## config.mk

```make
export PLATFORM = asap7
export DESIGN_NAME = mod_reduce_seq_ctrl_flat
export DESIGN_NICKNAME = d
export VERILOG_FILES = /design/src/rtl/mod_reduce_seq_ctrl_if.sv /design/src/rtl/mod_reduce_seq_ctrl.sv /design/src/flat_wrapper.sv
export SDC_FILE = /design/constraint.sdc
export NUM_CORES = 1
export LEC_CHECK = 0
export ABC_AREA = 1
export BUFFER_PORTS_ARGS = -buffer_cell BUFx3_ASAP7_75t_R
export CAP_MARGIN = 20
export CORE_MARGIN = 1.2
export CORE_UTILIZATION = 39
export CORNER = TC
export DETAILED_ROUTE_END_ITERATION = 16
export PLACE_DENSITY_LB_ADDON = 0.12
export SLEW_MARGIN = 15
export SYNTH_ARGS = -nofsm -noshare
export SYNTH_HDL_FRONTEND = slang
export SYNTH_SLANG_ARGS = --single-unit
```

## constraint.sdc

```tcl
# times in ps, capacitances in fF
create_clock -name clk -period 1503 [get_ports clk]
set_clock_uncertainty 20 [all_clocks]
set_input_delay 225.45 -clock clk [delete_from_list [all_inputs] [get_ports clk]]
set_output_delay 225.45 -clock clk [all_outputs]
set_load 1 [all_outputs]
```

## src/rtl/mod_reduce_seq_ctrl_if.sv

```systemverilog
// Handshake and LUT-bank bundle for the mod-4051 residue sequencer.
// master: the sequencer itself; slave: operand source, LUT bank and consumer.
interface mod_reduce_seq_ctrl_if #(
   parameter int IN_W    = 300,
   parameter int CHUNK_W = 6,
   parameter int RES_W   = 12,
   parameter int IDX_W   = 6
);
   // operand input side
   logic               in_valid;
   logic               in_ready;
   logic [IN_W-1:0]    in_data;
   // external LUT bank
   logic               lut_en;
   logic [IDX_W-1:0]   lut_sel;
   logic [CHUNK_W-1:0] lut_x;
   logic [RES_W-1:0]   lut_z;
   // residue output side
   logic               out_valid;
   logic               out_ready;
   logic [RES_W-1:0]   out_res;
   logic               lut_err;

   modport master (
      input  in_valid, in_data, lut_z, out_ready,
      output in_ready, lut_en, lut_sel, lut_x, out_valid, out_res, lut_err
   );

   modport slave (
      output in_valid, in_data, lut_z, out_ready,
      input  in_ready, lut_en, lut_sel, lut_x, out_valid, out_res, lut_err
   );
endinterface

```

## src/rtl/mod_reduce_seq_ctrl.sv

```systemverilog
// Chunk-serial modular reducer: walks a wide operand 6 bits per cycle,
// LSB chunk first, looks up each chunk's weighted residue in an external
// LUT bank and accumulates it modulo MOD with a single conditional subtract.
module mod_reduce_seq_ctrl #(
   parameter int MOD        = 4051,
   parameter int IN_W       = 300,
   parameter int CHUNK_W    = 6,
   parameter int RES_W      = 12,
   parameter int NCHUNK     = 50,
   parameter int IDX_W      = 6,
   parameter int EARLY_EXIT = 1
) (
   input  logic                  clk,
   input  logic                  rst,
   mod_reduce_seq_ctrl_if.master bus
);

   localparam int              SH_W  = NCHUNK * CHUNK_W;
   localparam int              RW1   = RES_W + 1;
   localparam logic [RES_W:0]  MOD_S = RW1'(MOD);
   localparam bit              EE    = (EARLY_EXIT != 0);

   typedef enum logic [1:0] {IDLE, RUN, DONE} state_t;

   state_t               state_q;
   logic [RES_W-1:0]     acc_q;
   logic [RES_W-1:0]     acc_d;
   logic [IDX_W-1:0]     idx_q;
   logic [SH_W-1:0]      shreg_q;
   logic                 in_ready_q;
   logic                 out_valid_q;
   logic [RES_W-1:0]     out_res_q;
   logic                 lut_err_q;

   logic                 run;
   logic                 all_zero;
   logic                 last_chunk;
   logic                 lut_bad;

   // Modular add of two residues; inputs below MOD need at most one subtract.
   function automatic logic [RES_W-1:0] mod_add(input logic [RES_W-1:0] a,
                                                input logic [RES_W-1:0] b);
      logic [RES_W:0] s;
      s = {1'b0, a} + {1'b0, b};
      if (s >= MOD_S) begin
         s = s - MOD_S;
      end
      return s[RES_W-1:0];
   endfunction

   assign run        = (state_q == RUN);
   assign all_zero   = (shreg_q == '0);
   assign last_chunk = (idx_q == IDX_W'(NCHUNK - 1));
   assign lut_bad    = ({1'b0, bus.lut_z} >= MOD_S);
   assign acc_d      = mod_add(acc_q, bus.lut_z);

   // LUT drive is decoded from state so the bank sees the chunk in the same cycle.
   assign bus.lut_en  = run;
   assign bus.lut_sel = run ? idx_q : '0;
   assign bus.lut_x   = run ? shreg_q[CHUNK_W-1:0] : '0;

   assign bus.in_ready  = in_ready_q;
   assign bus.out_valid = out_valid_q;
   assign bus.out_res   = out_res_q;
   assign bus.lut_err   = lut_err_q;

   // Control FSM with registered handshake outputs and the accumulation datapath.
   always_ff @(posedge clk or posedge rst) begin
      if (rst) begin
         state_q     <= IDLE;
         acc_q       <= '0;
         idx_q       <= '0;
         shreg_q     <= '0;
         in_ready_q  <= 1'b0;
         out_valid_q <= 1'b0;
         out_res_q   <= '0;
         lut_err_q   <= 1'b0;
      end else begin
         lut_err_q <= run && lut_bad;
         case (state_q)
            IDLE: begin
               if (!in_ready_q) begin
                  in_ready_q <= 1'b1;
               end else if (bus.in_valid) begin
                  shreg_q    <= SH_W'(bus.in_data);
                  acc_q      <= '0;
                  idx_q      <= '0;
                  in_ready_q <= 1'b0;
                  state_q    <= RUN;
               end
            end
            RUN: begin
               if (EE && all_zero) begin
                  // Remaining chunks contribute nothing; lut_z is ignored.
                  state_q     <= DONE;
                  out_valid_q <= 1'b1;
                  out_res_q   <= acc_q;
               end else begin
                  acc_q   <= acc_d;
                  shreg_q <= shreg_q >> CHUNK_W;
                  idx_q   <= idx_q + IDX_W'(1);
                  if (last_chunk) begin
                     state_q     <= DONE;
                     out_valid_q <= 1'b1;
                     out_res_q   <= acc_d;
                  end
               end
            end
            DONE: begin
               if (bus.out_ready) begin
                  out_valid_q <= 1'b0;
                  out_res_q   <= '0;
                  in_ready_q  <= 1'b1;
                  state_q     <= IDLE;
               end
            end
            default: state_q <= IDLE;
         endcase
      end
   end

endmodule

```

## src/flat_wrapper.sv

```systemverilog
// flat-port wrapper written by rule: the top's interface ports become plain ports
module mod_reduce_seq_ctrl_flat 
#(
   parameter int MOD        = 4051,
   parameter int IN_W       = 300,
   parameter int CHUNK_W    = 6,
   parameter int RES_W      = 12,
   parameter int NCHUNK     = 50,
   parameter int IDX_W      = 6,
   parameter int EARLY_EXIT = 1
)
  (clk, rst, bus_in_valid, bus_in_data, bus_lut_z, bus_out_ready, bus_in_ready, bus_lut_en, bus_lut_sel, bus_lut_x, bus_out_valid, bus_out_res, bus_lut_err);
  mod_reduce_seq_ctrl_if #(.IN_W(IN_W), .CHUNK_W(CHUNK_W), .RES_W(RES_W), .IDX_W(IDX_W)) bus_i ();
  input  logic clk;
  input  logic rst;
  input wire logic [$bits(bus_i.in_valid)-1:0] bus_in_valid;
  input wire logic [$bits(bus_i.in_data)-1:0] bus_in_data;
  input wire logic [$bits(bus_i.lut_z)-1:0] bus_lut_z;
  input wire logic [$bits(bus_i.out_ready)-1:0] bus_out_ready;
  output wire logic [$bits(bus_i.in_ready)-1:0] bus_in_ready;
  output wire logic [$bits(bus_i.lut_en)-1:0] bus_lut_en;
  output wire logic [$bits(bus_i.lut_sel)-1:0] bus_lut_sel;
  output wire logic [$bits(bus_i.lut_x)-1:0] bus_lut_x;
  output wire logic [$bits(bus_i.out_valid)-1:0] bus_out_valid;
  output wire logic [$bits(bus_i.out_res)-1:0] bus_out_res;
  output wire logic [$bits(bus_i.lut_err)-1:0] bus_lut_err;
  assign bus_i.in_valid = bus_in_valid;
  assign bus_i.in_data = bus_in_data;
  assign bus_i.lut_z = bus_lut_z;
  assign bus_i.out_ready = bus_out_ready;
  assign bus_in_ready = bus_i.in_ready;
  assign bus_lut_en = bus_i.lut_en;
  assign bus_lut_sel = bus_i.lut_sel;
  assign bus_lut_x = bus_i.lut_x;
  assign bus_out_valid = bus_i.out_valid;
  assign bus_out_res = bus_i.out_res;
  assign bus_lut_err = bus_i.lut_err;
  mod_reduce_seq_ctrl #(.MOD(MOD), .IN_W(IN_W), .CHUNK_W(CHUNK_W), .RES_W(RES_W), .NCHUNK(NCHUNK), .IDX_W(IDX_W), .EARLY_EXIT(EARLY_EXIT)) u_core (.clk(clk), .rst(rst), .bus(bus_i));
endmodule
```

## asap7_excerpts/config.mk

```make
# Excerpt of asap7/config.mk
# A value set with ?= is a default, which the design's own settings replace.
export DONT_USE_CELLS          = *x1p*_ASAP7* *xp*_ASAP7*
export DONT_USE_CELLS          += SDF* ICG*
export PLACE_DENSITY ?= 0.60
export MIN_ROUTING_LAYER       ?= M2
export MIN_CLK_ROUTING_LAYER   ?= M4
export MAX_ROUTING_LAYER       ?= M7
```

## asap7_excerpts/tech.lef

```lef
# Excerpt of asap7/lef/asap7_tech_1x_201209.lef
LAYER M2
  TYPE ROUTING ;
  DIRECTION HORIZONTAL ;
  WIDTH 0.018 ;
  PITCH 0.045 0.036 ;
END M2
LAYER M3
  TYPE ROUTING ;
  DIRECTION VERTICAL ;
  PITCH 0.036 ;
  WIDTH 0.018 ;
END M3
LAYER M4
  TYPE ROUTING ;
  DIRECTION HORIZONTAL ;
  PITCH 0.048 ;
  WIDTH 0.024 ;
END M4
LAYER M5
  TYPE ROUTING ;
  DIRECTION VERTICAL ;
  PITCH 0.048 ;
  WIDTH 0.024 ;
END M5
LAYER M6
  TYPE ROUTING ;
  DIRECTION HORIZONTAL ;
  PITCH 0.064 ;
  WIDTH 0.032 ;
END M6
LAYER M7
  TYPE ROUTING ;
  DIRECTION VERTICAL ;
  PITCH 0.064 ;
  WIDTH 0.032 ;
  TYPE ROUTING ;
  DIRECTION VERTICAL ;
END M7
# Excerpt of asap7/lef/asap7sc7p5t_28_R_1x_220121a.lef
SITE asap7sc7p5t
  CLASS CORE ;
  SIZE 0.054 BY 0.270 ;
END asap7sc7p5t
```

## asap7_excerpts/setRC.tcl

```tcl
# Excerpt of asap7/setRC.tcl
# kohm/um and fF/um, for estimates until the routed wires are extracted.
set_layer_rc -layer M2 -resistance 4.62311E-02 -capacitance 1.84542E-01
set_layer_rc -layer M3 -resistance 3.63251E-02 -capacitance 1.53955E-01
set_layer_rc -layer M4 -resistance 2.03083E-02 -capacitance 1.89434E-01
set_layer_rc -layer M5 -resistance 1.93005E-02 -capacitance 1.71593E-01
set_layer_rc -layer M6 -resistance 1.18619E-02 -capacitance 1.76146E-01
set_layer_rc -layer M7 -resistance 1.25311E-02 -capacitance 1.47030E-01
set_wire_rc -signal -resistance 3.23151E-02 -capacitance 1.73323E-01
set_wire_rc -clock -resistance 5.13971E-02 -capacitance 1.44549E-01
```

## asap7_excerpts/cells.lib

```liberty
/* An excerpt, not the whole library; the values are those that the flow read. Cells: for some kinds
   of gate, the type with the most total area after synthesis of the first run. It also covers part
   of the worst setup path after synthesis of the first run. Delay tables are given for some arcs of
   that path, cut to the rows and columns near its slews and loads. Of an arc's conditions, only
   those that set its delay on the path are kept. Further tables are examples, with their first few
   index points only. All files have the units and conditions of the first. Other cells, attributes
   and tables are omitted. */
/* asap7/lib/NLDM/asap7sc7p5t_AO_RVT_TT_nldm_211120.lib.gz */
library (asap7sc7p5t_AO_RVT_TT_nldm_211120) {
  delay_model : table_lookup;
  capacitive_load_unit (1,ff);
  leakage_power_unit : "1pW";
  time_unit : "1ps";
  voltage_unit : "1V";
  nom_temperature : 25;
  nom_voltage : 0.7;
  operating_conditions (PVT_0P7V_25C) {
    process : 1;
    temperature : 25;
    voltage : 0.7;
  }
  lu_table_template (delay_template_7x7_x1) {
    variable_1 : input_net_transition;
    variable_2 : total_output_net_capacitance;
  }
  cell (AOI21x1_ASAP7_75t_R) {
    area : 0.11664;
    pin (Y) {
      direction : output;
      function : "(!A1 * !B) + (!A2 * !B)";
      timing () {
        related_pin : "A1";
        timing_sense : negative_unate;
        timing_type : combinational;
        cell_fall (delay_template_7x7_x1) {
          index_1 ("20, 40, 80");
          index_2 ("0.72, 1.44");
          values ( \
            "12.3065, 14.8763", \
            "15.9235, 19.3821", \
            "20.5863, 25.2465" \
          );
        }
      }
    }
    pin (A1) {
      direction : input;
      capacitance : 1.11252;
    }
    pin (A2) {
      direction : input;
      capacitance : 0.963289;
    }
    pin (B) {
      direction : input;
      capacitance : 1.13437;
    }
  }
  cell (AOI22x1_ASAP7_75t_R) {
    area : 0.1458;
    leakage_power () {
      value : 176.342;
    }
    pin (Y) {
      direction : output;
      function : "(!A1 * !B1) + (!A1 * !B2) + (!A2 * !B1) + (!A2 * !B2)";
    }
    pin (A1) {
      direction : input;
      capacitance : 1.07125;
    }
    pin (A2) {
      direction : input;
      capacitance : 1.20547;
    }
    pin (B1) {
      direction : input;
      capacitance : 0.977455;
    }
    pin (B2) {
      direction : input;
      capacitance : 1.12135;
    }
  }
}
/* asap7/lib/NLDM/asap7sc7p5t_INVBUF_RVT_TT_nldm_220122.lib.gz */
library (asap7sc7p5t_INVBUF_RVT_TT_nldm_211120) {
  lu_table_template (delay_template_7x7_x1) {
    variable_1 : input_net_transition;
    variable_2 : total_output_net_capacitance;
  }
  cell (INVx2_ASAP7_75t_R) {
    area : 0.05832;
    pin (Y) {
      direction : output;
      function : "!A";
      timing () {
        related_pin : "A";
        timing_sense : negative_unate;
        timing_type : combinational;
        cell_rise (delay_template_7x7_x1) {
          index_1 ("5, 10, 20");
          index_2 ("1.44, 2.88");
          values ( \
            "6.49347, 9.41474", \
            "8.27935, 11.1874", \
            "11.0707, 14.8192" \
          );
        }
      }
    }
    pin (A) {
      direction : input;
      capacitance : 1.19281;
    }
  }
}
/* asap7/lib/NLDM/asap7sc7p5t_OA_RVT_TT_nldm_211120.lib.gz */
library (asap7sc7p5t_OA_RVT_TT_nldm_211120) {
  lu_table_template (delay_template_7x7_x1) {
    variable_1 : input_net_transition;
    variable_2 : total_output_net_capacitance;
  }
  cell (OAI21x1_ASAP7_75t_R) {
    area : 0.11664;
    leakage_power () {
      value : 140.085;
    }
    pin (Y) {
      direction : output;
      function : "(!A1 * !A2) + (!B)";
      timing () {
        related_pin : "B";
        timing_sense : negative_unate;
        timing_type : combinational;
        when : "(!A1 * A2)";
        cell_fall (delay_template_7x7_x1) {
          index_1 ("10, 20");
          index_2 ("2.88, 5.76");
          values ( \
            "16.1018, 24.424", \
            "19.373, 27.5656" \
          );
        }
      }
    }
    pin (A1) {
      direction : input;
      capacitance : 1.1124;
    }
    pin (A2) {
      direction : input;
      capacitance : 0.952497;
    }
    pin (B) {
      direction : input;
      capacitance : 1.25069;
    }
  }
}
/* asap7/lib/NLDM/asap7sc7p5t_SEQ_RVT_TT_nldm_220123.lib */
library (asap7sc7p5t_SEQ_RVT_TT_nldm_220123) {
  power_lut_template (passive_power_template_7x1) {
    variable_1 : input_transition_time;
  }
  cell (DFFASRHQNx1_ASAP7_75t_R) {
    area : 0.37908;
    leakage_power () {
      value : 288.555;
    }
    pin (QN) {
      direction : output;
      function : "IQN";
    }
    pin (CLK) {
      direction : input;
      capacitance : 0.462899;
      internal_power () {
        when : "(!D * !RESETN * !SETN * !QN)";
        rise_power (passive_power_template_7x1) {
          index_1 ("5, 10, 20");
          values ( \
            "0.267014, 0.264108, 0.259228" \
          );
        }
      }
    }
    pin (D) {
      direction : input;
      capacitance : 0.561679;
    }
    pin (RESETN) {
      direction : input;
      capacitance : 0.73979;
    }
    pin (SETN) {
      direction : input;
      capacitance : 1.07945;
    }
    ff (IQN,IQNN) {
      clear : "!SETN";
      clocked_on : "CLK";
      next_state : "!D";
      preset : "!RESETN";
    }
  }
}
/* asap7/lib/NLDM/asap7sc7p5t_SIMPLE_RVT_TT_nldm_211120.lib.gz */
library (asap7sc7p5t_SIMPLE_RVT_TT_nldm_211120) {
  lu_table_template (delay_template_7x7_x1) {
    variable_1 : input_net_transition;
    variable_2 : total_output_net_capacitance;
  }
  cell (FAx1_ASAP7_75t_R) {
    area : 0.20412;
    pin (CON) {
      direction : output;
      function : "(!A * !B) + (!A * !CI) + (!B * !CI)";
      timing () {
        related_pin : "CI";
        timing_sense : negative_unate;
        timing_type : combinational;
        when : "(!A * B)";
        cell_rise (delay_template_7x7_x1) {
          index_1 ("20, 40");
          index_2 ("1.44, 2.88, 5.76");
          values ( \
            "28.9828, 40.3977, 63.193", \
            "35.5839, 47.0042, 69.6555" \
          );
        }
      }
    }
    pin (SN) {
      direction : output;
      function : "(A * B * !CI) + (A * !B * CI) + (!A * B * CI) + (!A * !B * !CI)";
    }
    pin (A) {
      direction : input;
      capacitance : 1.82696;
    }
    pin (B) {
      direction : input;
      capacitance : 1.99671;
    }
    pin (CI) {
      direction : input;
      capacitance : 1.49446;
    }
  }
  cell (NAND2x1_ASAP7_75t_R) {
    area : 0.08748;
    pin (Y) {
      direction : output;
      function : "(!A) + (!B)";
      timing () {
        related_pin : "B";
        timing_sense : negative_unate;
        timing_type : combinational;
        cell_rise (delay_template_7x7_x1) {
          index_1 ("20, 40, 80");
          index_2 ("1.44, 2.88, 5.76");
          values ( \
            "16.7799, 22.6515, 34.1504", \
            "22.5123, 29.8862, 41.8162", \
            "30.6965, 40.686, 55.8825" \
          );
        }
      }
    }
    pin (A) {
      direction : input;
      capacitance : 0.990183;
    }
    pin (B) {
      direction : input;
      capacitance : 0.990331;
    }
  }
  cell (NOR2x1_ASAP7_75t_R) {
    area : 0.08748;
    leakage_power () {
      value : 82.0628;
    }
    pin (Y) {
      direction : output;
      function : "(!A * !B)";
      timing () {
        related_pin : "B";
        timing_sense : negative_unate;
        timing_type : combinational;
        cell_fall (delay_template_7x7_x1) {
          index_1 ("5, 10");
          index_2 ("2.88, 5.76");
          values ( \
            "14.7059, 24.0768", \
            "16.4448, 25.7787" \
          );
        }
      }
    }
    pin (A) {
      direction : input;
      capacitance : 1.00136;
    }
    pin (B) {
      direction : input;
      capacitance : 1.01718;
    }
  }
}
```

# After elaboration in Yosys (flattened, before gate mapping)
# Cells that the tools add are included.
[word_totals] register_bits=335 output_inout_bits=28
[op_classes] addsub=3 order_cmp=2 n_reduce_logical=10 n_eq_ne=8 n_mux=33
[ops] op="$mux 300" count=3
[ops] op="$pmux 300 s2" count=1
[ops] op="$logic_not 300->1" count=1
[ops] op="$mux 12" count=7
[ops] op="$pmux 12 s2" count=2
[ops] op="$mux 6" count=5
[ops] op="$add 12x12->13" count=1
[ops] op="$ge 13x12->1 const B" count=1
[ops] op="$ge 12x12->1 const B" count=1
[ops] op="$pmux 6 s2" count=1
[ops] op="$sub 12x12->12 const B" count=1
[ops] op="$mux 2" count=5
[ops] op="$reduce_and 4->1" count=2
[ops] op="$add 6x1->6 const B" count=1
[ops] op="$eq 6x6->1 const B" count=1
[ops] op="$mux 1" count=6
[ops] op="$ne 2x2->1 const B" count=3
[ops] op="$pmux 2 s3" count=1
[ops] op="$reduce_bool 2->1" count=3
[ops] op="$pmux 1 s2" count=2
[ops] op="$ne 3x3->1 const B" count=1
[ops] op="$reduce_and 3->1" count=1
[ops] op="$eq 2x1->1 const B" count=1
[ops] op="$eq 2x2->1 const B" count=1
[ops] op="4 further kinds" count=4

# Logic depth before layout (Yosys ltp)
# Gate-level depths: netlist of the first run.
[logic_depth] ltp_word=6 depth_mapped=16 depth_no_buf=15

# Worst setup path before layout of the first run
# No wires, ideal clock.
[synth_timing] path_type="in2reg" start="input bus_lut_z[0]" end="register u_core.out_res_q[1], in the netlist u_core.bus.out_res[1]" setup_time_ps=24.1 path_buffers=1 arrival_time_ps=539.5 t_required_ps=1458.9 path_slack_ps=919.4 path_stages=16 path_cell_list="INVx2 NOR2x1 FAx1 INVx1 NAND2x1 AOI21x1 XOR2x2 OAI21x1 NAND2x2 NAND2x1 NOR2x1 AOI21x1 BUFx4f NAND2x1 AOI21x1 OAI21x1"
[synth_via] elab_chain_len=6 word_cells_on_any_way=7
[synth_lines] item="start, declared" line="flat_wrapper.sv:18" source="input wire logic [$bits(bus_i.lut_z)-1:0] bus_lut_z;"
[synth_lines] item="$add 12x12->13 (*)" line="mod_reduce_seq_ctrl.sv:44" source="s = {1'b0, a} + {1'b0, b};"
[synth_lines] item="$sub 12x12->12 / $ge 13x12->1 (equally long branches)" line="mod_reduce_seq_ctrl.sv:46, mod_reduce_seq_ctrl.sv:45"
[synth_lines] item="$mux 12 (*)" line="mod_reduce_seq_ctrl.sv:45" source="if (s >= MOD_S) begin"
[synth_lines] item="$mux 12 (*)" line="mod_reduce_seq_ctrl.sv:102" source="if (last_chunk) begin"
[synth_lines] item="$mux 12 (*)" line="mod_reduce_seq_ctrl.sv:93" source="if (EE && all_zero) begin"
[synth_lines] item="$pmux 12 s2 (*)" line="mod_reduce_seq_ctrl.sv:80" source="case (state_q)"
[synth_lines] item="end signal, assigned" line="mod_reduce_seq_ctrl.sv:97" source="out_res_q <= acc_q;"
[synth_lines] item="end, declared" line="mod_reduce_seq_ctrl.sv:32" source="logic [RES_W-1:0] out_res_q;"
# Every way passes the cells marked *; elsewhere a longest branch is shown, timed or not. The select of a mux whose other input is x is not followed.
# A chain may end at the register's enable or synchronous reset.

# Final worst setup path of the first run
[layout_timing] start="register u_core.shreg_q[150]" end="register u_core.shreg_q[292]"
[layout_via] elab_chain_len=3
[layout_lines] item="start, declared" line="mod_reduce_seq_ctrl.sv:29" source="logic [SH_W-1:0] shreg_q;"
[layout_lines] item="start signal, assigned" line="mod_reduce_seq_ctrl.sv:85" source="shreg_q <= SH_W'(bus.in_data);"
[layout_lines] item="start signal, assigned" line="mod_reduce_seq_ctrl.sv:100" source="shreg_q <= shreg_q >> CHUNK_W;"
[layout_lines] item="$logic_not 300->1" line="mod_reduce_seq_ctrl.sv:52" source="assign all_zero = (shreg_q == '0);"
[layout_lines] item="$ne 2x2->1 (no source line)"
[layout_lines] item="$reduce_and 4->1 (no source line)"
# No other way between the ends.

# The excerpt's cells in the synthesized netlist of the first run
[synth_cells_by_type] lib_cell="DFFASRHQNx1" count=335 total_area_um2=126.992
[synth_cells_by_type] lib_cell="OAI21x1" count=285 total_area_um2=33.242
[synth_cells_by_type] lib_cell="AOI22x1" count=225 total_area_um2=32.805
[synth_cells_by_type] lib_cell="NOR2x1" count=182 total_area_um2=15.921
[synth_cells_by_type] lib_cell="NAND2x1" count=60 total_area_um2=5.249
[synth_cells_by_type] lib_cell="AOI21x1" count=28 total_area_um2=3.266
[synth_cells_by_type] lib_cell="FAx1" count=1 total_area_um2=0.204
[synth_cells_by_type] lib_cell="INVx2" count=3 total_area_um2=0.175
[synth_cells_by_type] lib_cell="types not in the excerpt (23)" count=750 total_area_um2=56.381
[synth_cells_by_type] lib_cell="all cells" count=1869 total_area_um2=274.235

# Cell delays on the worst setup path before layout of the first run
# No wires, ideal clock.
[synth_path_start] path_type="in2reg" input_arrival_ps=225.5
[synth_arcs] lib_cell="INVx2" pins="A->Y" edge_in_out="fall->rise" in_slew_ps=0.0 fanout=2 output_load_fF=1.53 cell_delay_ps=4.9 out_arrival_ps=230.3
[synth_arcs] lib_cell="NOR2x1" pins="B->Y" edge_in_out="rise->fall" in_slew_ps=7.4 fanout=3 output_load_fF=3.36 cell_delay_ps=17.1 out_arrival_ps=247.5
[synth_arcs] lib_cell="FAx1" pins="CI->CON" edge_in_out="fall->rise" in_slew_ps=34.6 fanout=3 output_load_fF=2.77 cell_delay_ps=44.3 out_arrival_ps=291.8
[synth_arcs] lib_cell="INVx1" pins="A->Y" edge_in_out="rise->fall" in_slew_ps=68.9 fanout=1 output_load_fF=0.95 cell_delay_ps=18.1 out_arrival_ps=309.9
[synth_arcs] lib_cell="NAND2x1" pins="A->Y" edge_in_out="fall->rise" in_slew_ps=20.8 fanout=1 output_load_fF=0.96 cell_delay_ps=17.0 out_arrival_ps=326.9
[synth_arcs] lib_cell="AOI21x1" pins="A2->Y" edge_in_out="rise->fall" in_slew_ps=17.8 fanout=2 output_load_fF=1.54 cell_delay_ps=13.2 out_arrival_ps=340.1
[synth_arcs] lib_cell="XOR2x2" pins="A->Y" edge_in_out="fall->rise" in_slew_ps=17.8 fanout=3 output_load_fF=2.46 cell_delay_ps=39.0 out_arrival_ps=379.1
[synth_arcs] lib_cell="OAI21x1" pins="B->Y" edge_in_out="rise->fall" in_slew_ps=17.0 fanout=4 output_load_fF=4.88 cell_delay_ps=24.1 out_arrival_ps=403.2
[synth_arcs] lib_cell="NAND2x2" pins="B->Y" edge_in_out="fall->rise" in_slew_ps=37.4 fanout=3 output_load_fF=3.09 cell_delay_ps=22.4 out_arrival_ps=425.7
[synth_arcs] lib_cell="NAND2x1" pins="A->Y" edge_in_out="rise->fall" in_slew_ps=24.6 fanout=1 output_load_fF=1.01 cell_delay_ps=12.3 out_arrival_ps=438.0
[synth_arcs] lib_cell="NOR2x1" pins="B->Y" edge_in_out="fall->rise" in_slew_ps=14.3 fanout=1 output_load_fF=0.96 cell_delay_ps=11.9 out_arrival_ps=449.9
[synth_arcs] lib_cell="AOI21x1" pins="A2->Y" edge_in_out="rise->fall" in_slew_ps=14.6 fanout=1 output_load_fF=1.00 cell_delay_ps=10.8 out_arrival_ps=460.7
[synth_arcs] lib_cell="BUFx4f" pins="A->Y" edge_in_out="fall->fall" in_slew_ps=17.6 fanout=10 output_load_fF=9.90 cell_delay_ps=28.8 out_arrival_ps=489.5
[synth_arcs] lib_cell="NAND2x1" pins="B->Y" edge_in_out="fall->rise" in_slew_ps=21.2 fanout=2 output_load_fF=2.09 cell_delay_ps=19.8 out_arrival_ps=509.3
[synth_arcs] lib_cell="AOI21x1" pins="A1->Y" edge_in_out="rise->fall" in_slew_ps=33.6 fanout=1 output_load_fF=1.10 cell_delay_ps=16.4 out_arrival_ps=525.7
[synth_arcs] lib_cell="OAI21x1" pins="A1->Y" edge_in_out="fall->rise" in_slew_ps=18.2 fanout=1 output_load_fF=0.56 cell_delay_ps=13.8 out_arrival_ps=539.5
[synth_path_end] arrival_time_ps=539.5 t_required_ps=1458.9 path_slack_ps=919.4

==> impl_metrics.tcl, run 1 <==
set metrics [dict create \
    worstPathArrival_ps 851 \
    clockBufferDepth 3 \
    power_density_nw_per_um2 4540 \
    fin_area_um2 332 \
    die_x_um 28.9 \
    critPathTopFamily "simple AND/OR/NAND/NOR gates" \
    crit_path_end_kind "flop" \
    final_antenna_net_count 0 \
    num_rows 97 \
    viasPerCell 7.20 \
    vias 19700 \
    cts_setup_buffers 0 \
    fin_crit_sh_pct 52.4 \
    synth_top_area_share_pct 46.3 \
    whs_path_depth 1 \
    placedCellCount 2685 \
    synth_area_um2 274 \
    globalRouteOverflowTotal 0 \
    drt_iter0_drc 378 \
    num_io_pins 344 \
    worstRegToRegCells 10 \
    grt_first_pass_wirelength_mm 10.4 \
    status "finished clean" \
    first_pass_iters 4 \
    numCtsBuffers 21 \
    rr_endpoint "u_core.shreg_q[292]" \
    dpl.hpwl_mm 5.04 \
    synth_most_common_cell "DFFASRHQNx1" \
    htree_levels 1 \
    core_um2 693 \
    syn2layout_area_growth_pct 21.2 \
    cap_violations 0 \
    slew_headroom_pct 2.46 \
    fmaxAchievable_mhz 1270 \
    worstHoldStart "u_core.shreg_q[121]" \
    p_leak_uw 0.225 \
    slowest_delay_ps 134 \
    yosysWarnings 1 \
    grt_pass1_vias 18300 \
    cp_slowest_cell "NAND2x1" \
    ir_drop_mv 1.87 \
    yosysSeqAreaShare_pct 46.3 \
    wl_per_cell_um 2.50 \
    critical_path_class "reg -> reg" \
    finalWirelength_mm 6.82 \
    diodes 0 \
    die_h_um 28.9 \
    setup_viol 0 \
    grt_use_total_pct 9.58 \
    rsz0062_at_grt "false" \
    cpMostUsedCell "AND4x1" \
    synth.largest_area_cell "DFFASRHQNx1" \
    synth-async-reset-ratio_pct 100 \
    hold_buffers 0 \
    clock_latency_ps 96 \
    setup-tns-final_ps 0 \
    critPathRequiredTime_ps 1566 \
    cts_tree "done" \
    crit_chain "AND4x1 -> AND4x1 -> AND4x1 -> NAND3x1 -> OAI21x1 -> NAND2x1 -> BUFx6f -> BUFx24 -> BUFx3 -> AO21x1" \
    syn_area_per_cell_um2 0.147 \
    hold_viol 0 \
    synth_flop_cell "DFFASRHQNx1" \
    nNetsFinal 2792 \
    ff2ff_setup_slack_ps 715 \
    postSynthCellCount 1869 \
    cts_resized 0 \
    die_area_um2 836 \
    grt_start_max_net_pins 124 \
    floorplan.initialDensity_pct 39.6 \
    drive_above_1_share_pct 18.5 \
    placed_cell_area_um2 319 \
    crit_path_max_fanout 49 \
    worstReg2RegStart "u_core.shreg_q[150]" \
    clock_sinks 335 \
    place_congestion 0.557 \
    finalCriticalPeriod_ps 788 \
    yosys.cell_types.count 31 \
    final_cells 2733 \
    ys_ff_latch 335 \
    io_buffers 343 \
    synthTopCellsByArea "DFFASRHQNx1, OAI21x1, AOI22x1" \
    final_max_slew_viol_count 0 \
    nFillCells 3666 \
    worstHoldPathType "reg -> reg" \
    ys_top_cells_by_count "DFFASRHQNx1, INVx1, OAI21x1" \
    critPathBufInv 3 \
    path_clk_slew_ps 17 \
    drc 0 \
    root_buffer "BUFx8" \
    hold_path_end "u_core.shreg_q[121]" \
    worstMarginPinSlew_ps 312 \
    cp-start-kind "flop" \
]
## cells by family after synthesis
| logic type | Yosys count | synth area share (%) |
|---|---|---|
| DFF | 335 | 46.3 |
| xor gates and xnor gates | 33 | 1.94 |
| buffers and inverters | 417 | 7.97 |
| and+or+nand+nor | 377 | 12.8 |
| adders and majority gates | 2 | 0.122 |
| AOI/OAI and AO/OA | 704 | 30.9 |
| other | 1 | 0.0159 |
## cell type report
type / count / area [µm²] / area share (%)
clock buffer: 34 / 8.15 / 2.45
clock inverter: 4 / 0.612 / 0.184
inverter: 298 / 13.2 / 3.97
multi-input combinational: 1116 / 125 / 37.7
sequential: 335 / 127 / 38.2
tap: 243 / 7.09 / 2.13
tie: 335 / 14.7 / 4.41
timing repair buffer: 368 / 36.5 / 11.0
## report_power, final
group          internal, µW  switching (µW)
clock network           113            96.8
logic                   335             426
registers               414             126
total                   862             649
## per-layer routing
| metal | track usage [%] | vias up | wire length (µm) |
|---|---|---|---|
| M7 | 0 | - | 0 |
| M1 | - | 7245 | - |
| M3 | 17.6 | 1042 | 3090 |
| M2 | 23.4 | 11200 | 2650 |
| M5 | 3.21 | 0 | 408 |
| M4 | 3.33 | 233 | 679 |
| M6 | 0 | 0 | 0 |
## worst reg2reg max path, stage by stage (launching register included)
cell and delay, ps:
DFFASRHQNx1 68, AND4x1 37, AND4x1 36, AND4x1 40, NAND3x1 20, OAI21x1 109, NAND2x1 134, BUFx6f 73
BUFx24 75, BUFx3 107, AO21x1 57
## registers in the layout, indices dropped and copies added, names as in the netlist
| signal | flops |
|---|---|
| u_core.acc_q | 12 |
| u_core.bus.in_ready | 1 |
| u_core.bus.lut_err | 1 |
| u_core.bus.out_res | 12 |
| u_core.bus.out_valid | 1 |
| u_core.idx_q | 6 |
| u_core.shreg_q | 300 |
| u_core.state_q | 2 |
## cells in the final DEF, fill, tap and decap left out, types with 3 or more instances in the layout
cell | netlist | final
BUFx3 | 1 | 349
DFFASRHQNx1 | 335 | 335
TIEHIx1 | 1 | 335
INVx1 | 294 | 292
OAI21x1 | 285 | 285
AOI22x1 | 225 | 225
NOR2x1 | 182 | 182
AO21x1 | 150 | 150
AND4x1 | 97 | 97
NAND2x1 | 60 | 60
AOI21x1 | 28 | 28
XOR2x2 | 24 | 24
BUFx16f | 0 | 18
OAI22x1 | 14 | 14
AND2x2 | 13 | 13
AND3x1 | 11 | 11
BUFx24 | 0 | 10
XNOR2x2 | 8 | 8
BUFx8 | 0 | 8
BUFx10 | 0 | 7
BUFx2 | 116 | 5
BUFx6f | 0 | 5
NAND3x1 | 4 | 4
INVx2 | 3 | 3
INVx3 | 1 | 3
OR3x1 | 3 | 3
## worst max-delay path by stage
| stage | slack, ps | depth (start not counted) | endpoint | startpoint |
|---|---|---|---|---|
| 2_1_floorplan | 328 | 1 | u_core.acc_q[0] | rst |
| 3_3_place_gp | 749 | 7 | u_core.shreg_q[292] | bus_in_valid |
| 3_5_place_dp | 746 | 7 | u_core.shreg_q[292] | bus_in_valid |
| 4_1_cts | 749 | 9 | u_core.shreg_q[292] | u_core.shreg_q[150] |
| 5_1_grt | 680 | 10 | u_core.shreg_q[32] | u_core.shreg_q[150] |
| 6_report | 715 | 10 | u_core.shreg_q[292] | u_core.shreg_q[150] |
## through the flow
step	hold WS, ps	setup slack [ps]	util (%)	power [µW]
6_report	38.5	715	48.0	1510
5_1_grt	40.5	680	48.0	1580
4_1_cts	38.8	749	47.3	1510
3_5_place_dp	39.2	746	46.1	1300
3_3_place_gp	38.8	749	46.1	1290
2_1_floorplan	37.3	328	-	1190
Power figures use the tool's default switching activity.
==> run 2: changes to the inputs <==
clock period = 780 ps   (was 1503 ps; I/O delays follow)
==> run 2 against run 1 <==
  * Global-route usage increased by 0.15 points
  * Final area decreased by 0.49%
  * Sequential power increased by 94%
  * Count of clock-buffer cells in the layout fell by 4
  * First-iteration DRC count increased by 37%
  * Total power is 92% higher
  * Die area unchanged
  * Cell count unchanged
  * Worst hold slack lost 22 ps
  * Routed wire length up 1.6%
  * Largest cell class unchanged
  * Largest power group unchanged
==> impl_metrics.tcl, run 2 (synthesis gave the netlist of run 1 again) <==
set metrics [dict create \
    status "finished clean" \
    num_rows 97 \
    final_max_slew_viol_count 0 \
    crit_path_end_kind "primary output" \
    critical_path_class "reg -> out" \
    fmaxAchievable_mhz 1710 \
    core_um2 693 \
    worstSetupPathDepth 6 \
    ir_drop_mv 3.07 \
    critPathTopFamily "buffers and inverters" \
    cp-start-kind "flop" \
    placedCellCount 2690 \
    drive_above_1_share_pct 18.5 \
    fin_crit_sh_pct 74.9 \
    finalCriticalPeriod_ps 584 \
    hold_viol 0 \
    cts_resized 0 \
    clockBufferDepth 3 \
    vias 20000 \
    slowest_delay_ps 62 \
    drc 0 \
    layout_commonest_cell "BUFx3" \
    clock_sinks 335 \
    wl_per_cell_um 2.54 \
    hold_path_end "u_core.shreg_q[77]" \
    setup_viol 0 \
    root_buffer "BUFx8" \
    largest_reg_flops 300 \
    finalWirelength_mm 6.93 \
    path_clk_slew_ps 19 \
    cp_slowest_cell "INVx4" \
    critPathRequiredTime_ps 643 \
    io_buffers 343 \
    intPower_uw 1640 \
    diodes 0 \
    clock_latency_ps 96 \
    slew_headroom_pct 15.5 \
    final_cells 2733 \
    cts_tree "done" \
    final_antenna_net_count 0 \
    cap_violations 0 \
    dpl.hpwl_mm 5.11 \
    setup-tns-final_ps 0 \
    die_x_um 28.9 \
    worstHoldPathType "in -> reg" \
    hold_buffers 0 \
    cts_setup_buffers 0 \
    worstHoldStart "bus_in_data[77]" \
    htree_levels 1 \
    worstReg2RegStart "u_core.shreg_q[148]" \
    p_leak_uw 0.221 \
    whs_path_depth 3 \
    worstPathArrival_ps 447 \
    switching_share_pct 43.3 \
    worstMarginPinSlew_ps 270 \
    first_pass_iters 4 \
    switchingPower_uw 1250 \
    num_io_pins 344 \
    final_cell_mix "BUFx3, DFFASRHQNx1, TIEHIx1, INVx1, OAI21x1" \
    die_area_um2 836 \
    viasPerCell 7.30 \
    place_congestion 0.571 \
    top_register "u_core.shreg_q" \
    finish.utilization_pct 47.7 \
    nNetsFinal 2793 \
    grt_first_pass_wirelength_mm 10.5 \
    crit_path_max_fanout 75 \
    rr_endpoint "u_core.shreg_q[229]" \
    grt_use_total_pct 9.73 \
    numCtsBuffers 21 \
    drt_iter0_drc 519 \
    worstRegToRegCells 10 \
    rsz0062_at_grt "false" \
    power_density_nw_per_um2 8760 \
    clock_power_share_pct 13.9 \
    critPathBufInv 4 \
    globalRouteOverflowTotal 0 \
    ff2ff_setup_slack_ps 229 \
    floorplan.initialDensity_pct 39.6 \
    seqPwrFrac_pct 36.1 \
    die_h_um 28.9 \
    crit_chain "INVx1 -> AND2x2 -> BUFx6f -> INVx4 -> NOR2x1 -> BUFx3" \
    power_frac_comb_pct 50.0 \
    grt_start_max_net_pins 122 \
    grt_pass1_vias 18300 \
    syn2layout_area_growth_pct 20.6 \
    startpoint "u_core.state_q[0]" \
]
[run 2: changes by cell type in the layout (fill, tap and decap cells not counted)]
cell	previous run	this run
BUFx16f	18	20
CKINVDCx8	1	0
BUFx10	7	9
BUFx24	10	4
BUFx2	5	2
BUFx8	8	5
BUFx3	349	352
INVx8	1	2
INVx5	0	2
INVx6	0	1
BUFx6f	5	7
[run 2: how the worst max path moves through the flow]
stage	slack, ps	to
after floorplan	186	u_core.acc_q[0]
after global placement	229	u_core.bus.out_res[7]
after detailed placement	227	u_core.bus.out_res[3]
after CTS	191	bus_lut_x[1]
after global routing	176	bus_lut_x[1]
final	196	bus_lut_x[1]
[run 2: area by class of cell]
class	count	area (µm²)
Fill cell	3731	362
Sequential cell	335	127
Multi-Input combinational cell	1116	125
Timing Repair Buffer	369	35.0
Tie cell	335	14.7
Inverter	298	13.3
Clock buffer	30	7.81
Tap cell	243	7.09
Clock inverter	7	0.700
[run 2: power groups by stage]
| stage | registers (µW) | logic, µW | clock network, µW |
|---|---|---|---|
| after floorplan | 1020 | 1270 | 0 |
| after global routing | 1060 | 1530 | 425 |
| after detailed placement | 1060 | 1440 | 0 |
| after CTS | 1050 | 1440 | 411 |
| final | 1050 | 1450 | 403 |
| after global placement | 1060 | 1430 | 0 |
[run 2: worst reg2reg max path, delay by kind of cell (launching register included)]
kind            cells  stage delay, ps
compound gates      2              39
buf+inv             2             110
flops               1              69
simple gates        6             287
[run 2: per-stage QoR]
step           hold slack (ps)  power [µW]  instance area (µm²)  setup WS (ps)
2_1_floorplan             37.3        2290                  289            186
3_3_place_gp              39.4        2490                  320            229
3_5_place_dp              39.5        2500                  320            227
4_1_cts                   11.4        2900                  328            191
5_1_grt                   10.4        3020                  331            176
6_report                  16.4        2900                  331            196
[run 2: per-layer routing]
layer  GRT usage [%]  wire length, µm  up-vias
M7                 0                0        -
M6                 0                0        0
M5              3.70              469        0
M4              2.91              645      249
M3              17.6             3090     1081
M2              24.1             2720    11400
M1                 -                -     7246
==> run 3: changes to the inputs <==
clock period = 600 ps   (was 780 ps; I/O delays follow)
==> run 3 against run 2 <==
  * Worst hold slack worse by 8.0 ps
  * Clock power up 24%
  * Utilization up 2.2 points
  * Setup slack worse by 160 ps
  * Combinational power up 31%
  * Via count up 4.4%
  * Critical endpoint is now bus_lut_en
  * Largest power group unchanged
==> impl_metrics.tcl, run 3 (synthesis gave the netlist of run 1 again) <==
set metrics [dict create \
    status "finished clean" \
    top_layer "M5" \
    grt_use_total_pct 9.78 \
    dr_wl_m4_um 583 \
    grt_start_max_net_pins 137 \
    top_register "u_core.shreg_q" \
    num_rows 97 \
    globalRouteOverflowTotal 0 \
    setup_viol 0 \
    rsz0062_at_grt "false" \
    drt_iter0_drc 458 \
    critPathBufInv 4 \
    htree_levels 1 \
    io_buffers 343 \
    setup-tns-final_ps 0 \
    vias 20800 \
    nNetsFinal 3028 \
    core_um2 693 \
    crit_path_end_kind "primary output" \
    die_x_um 28.9 \
    worstMarginPinSlew_ps 314 \
    cpMostUsedCell "BUFx6f" \
    floorplan.initialDensity_pct 39.6 \
    grt_first_pass_wirelength_mm 10.6 \
    numCtsBuffers 21 \
    cts_tree "done" \
    worstRegToRegCells 9 \
    hold_path_end "u_core.shreg_q[139]" \
    final_antenna_net_count 0 \
    rr_endpoint "u_core.shreg_q[71]" \
    ir_drop_mv 3.58 \
    layout_commonest_cell "BUFx3" \
    grt_pass1_vias 19600 \
    die_area_um2 836 \
    place_congestion 0.555 \
    worstHoldPathType "in -> reg" \
    whs_path_depth 4 \
    final_max_slew_viol_count 0 \
    crit_path_max_fanout 65 \
    p_leak_uw 0.232 \
    clock_sinks 335 \
    critPathRequiredTime_ps 490 \
    hold_viol 0 \
    drive_above_1_share_pct 25.5 \
    syn2layout_area_growth_pct 26.2 \
    slew_headroom_pct 1.89 \
    clockBufferDepth 3 \
    largest_reg_flops 300 \
    cp-start-kind "flop" \
    worstPathArrival_ps 455 \
    wl_per_cell_um 2.35 \
    first_pass_iters 4 \
    power_density_nw_per_um2 10900 \
    worstHoldStart "bus_in_data[139]" \
    viasPerCell 7.03 \
    cp_slowest_cell "BUFx6f" \
    critPathTopFamily "buffers and inverters" \
    fin_area_um2 346 \
    finalCriticalPeriod_ps 565 \
    finalWirelength_mm 6.97 \
    cap_violations 0 \
    critical_path_class "reg -> out" \
    clock_latency_ps 94 \
    root_buffer "BUFx8" \
    num_io_pins 344 \
    worstReg2RegStart "u_core.shreg_q[23]" \
    path_clk_slew_ps 19 \
    drc 0 \
    die_h_um 28.9 \
    route.m3.wl_mm 3.26 \
    dpl.hpwl_mm 5.07 \
    wl_m2_mm 2.75 \
    fin_crit_sh_pct 94.2 \
    nFillCells 3639 \
    crit_chain "INVx1 -> AND2x2 -> BUFx6f -> BUFx6f -> BUFx3" \
    placed_cell_area_um2 321 \
    diodes 0 \
    slowest_delay_ps 69 \
    final_cell_mix "BUFx3, DFFASRHQNx1, TIEHIx1, INVx1, OAI21x1" \
    cts_setup_buffers 0 \
    fmaxAchievable_mhz 1770 \
    ff2ff_setup_slack_ps 96 \
]
run 3: changes by cell type in the layout (fill, tap and decap cells not counted):
| cell | previous run | this run |
|---|---|---|
| BUFx10 | 9 | 5 |
| BUFx2 | 2 | 240 |
| BUFx16f | 20 | 18 |
| BUFx24 | 4 | 1 |
| BUFx8 | 5 | 3 |
| INVx5 | 2 | 0 |
| INVx8 | 2 | 1 |
| CKINVDCx5p33 | 0 | 1 |
| BUFx6f | 7 | 12 |
| BUFx3 | 352 | 355 |
run 3: layout make-up:
type	count	area [µm²]	share of cell area [%]
tie	335	14.7	4.23
inverter	298	13.3	3.83
tap	243	7.09	2.05
multi-input combinational	1116	125	36.2
clock buffer	30	7.35	2.12
sequential	335	127	36.7
clock inverter	5	0.671	0.194
timing repair buffer	604	50.7	14.7
run 3: worst min-delay path, cell delays in order:
cell and delay [ps]:
BUFx2 15, BUFx3 17, AOI22x1 9, OAI21x1 8
run 3: per-layer routing:
metal	track usage (%)	vias up
M1	-	7715
M4	2.21	253
M5	3.11	0
M6	0	0
M3	18.9	1122
M7	0	-
M2	24.0	11800
run 3: timing repair:
item | CTS | global route
hold endpoints to repair | 232 | 13
resized for setup | 0 | 0
setup endpoints to repair | 0 | 0
hold buffers | 232 | 2
run 3: stage by stage:
| stage | power [µW] | setup WS, ps | utilization, % | instances | hold WS [ps] |
|---|---|---|---|---|---|
| floorplan | 2970 | 33.0 | - | 2203 | 37.3 |
| global placement | 3220 | 83.9 | 46.2 | 2695 | 39.6 |
| detailed placement | 3240 | 80.5 | 46.3 | 2696 | 39.6 |
| CTS | 3760 | 64.2 | 49.9 | 2963 | 0.317 |
| global route | 3920 | 21.6 | 49.9 | 2966 | 2.63 |
| finish | 3760 | 34.8 | 49.9 | 2966 | 8.36 |
run 3: power breakdown:
| part | total [µW] | leakage, µW | internal [µW] | switching [µW] |
|---|---|---|---|---|
| combinational | 1900 | 0.165 | 838 | 1060 |
| sequential | 1360 | 0.0553 | 1040 | 324 |
| clock | 498 | 0.0118 | 257 | 240 |
| total | 3760 | 0.232 | 2130 | 1630 |
run 3: worst max path at each step:
stage                      start                     to  slack [ps]  cells after the start
2_1_floorplan                rst        u_core.acc_q[0]          33                      1
3_3_place_gp        bus_lut_z[0]  u_core.bus.out_res[5]          84                     16
3_5_place_dp        bus_lut_z[0]  u_core.bus.out_res[1]          81                     16
4_1_cts        u_core.state_q[0]             bus_lut_en          64                      5
5_1_grt        u_core.state_q[0]             bus_lut_en          22                      5
6_report       u_core.state_q[0]             bus_lut_en          35                      5
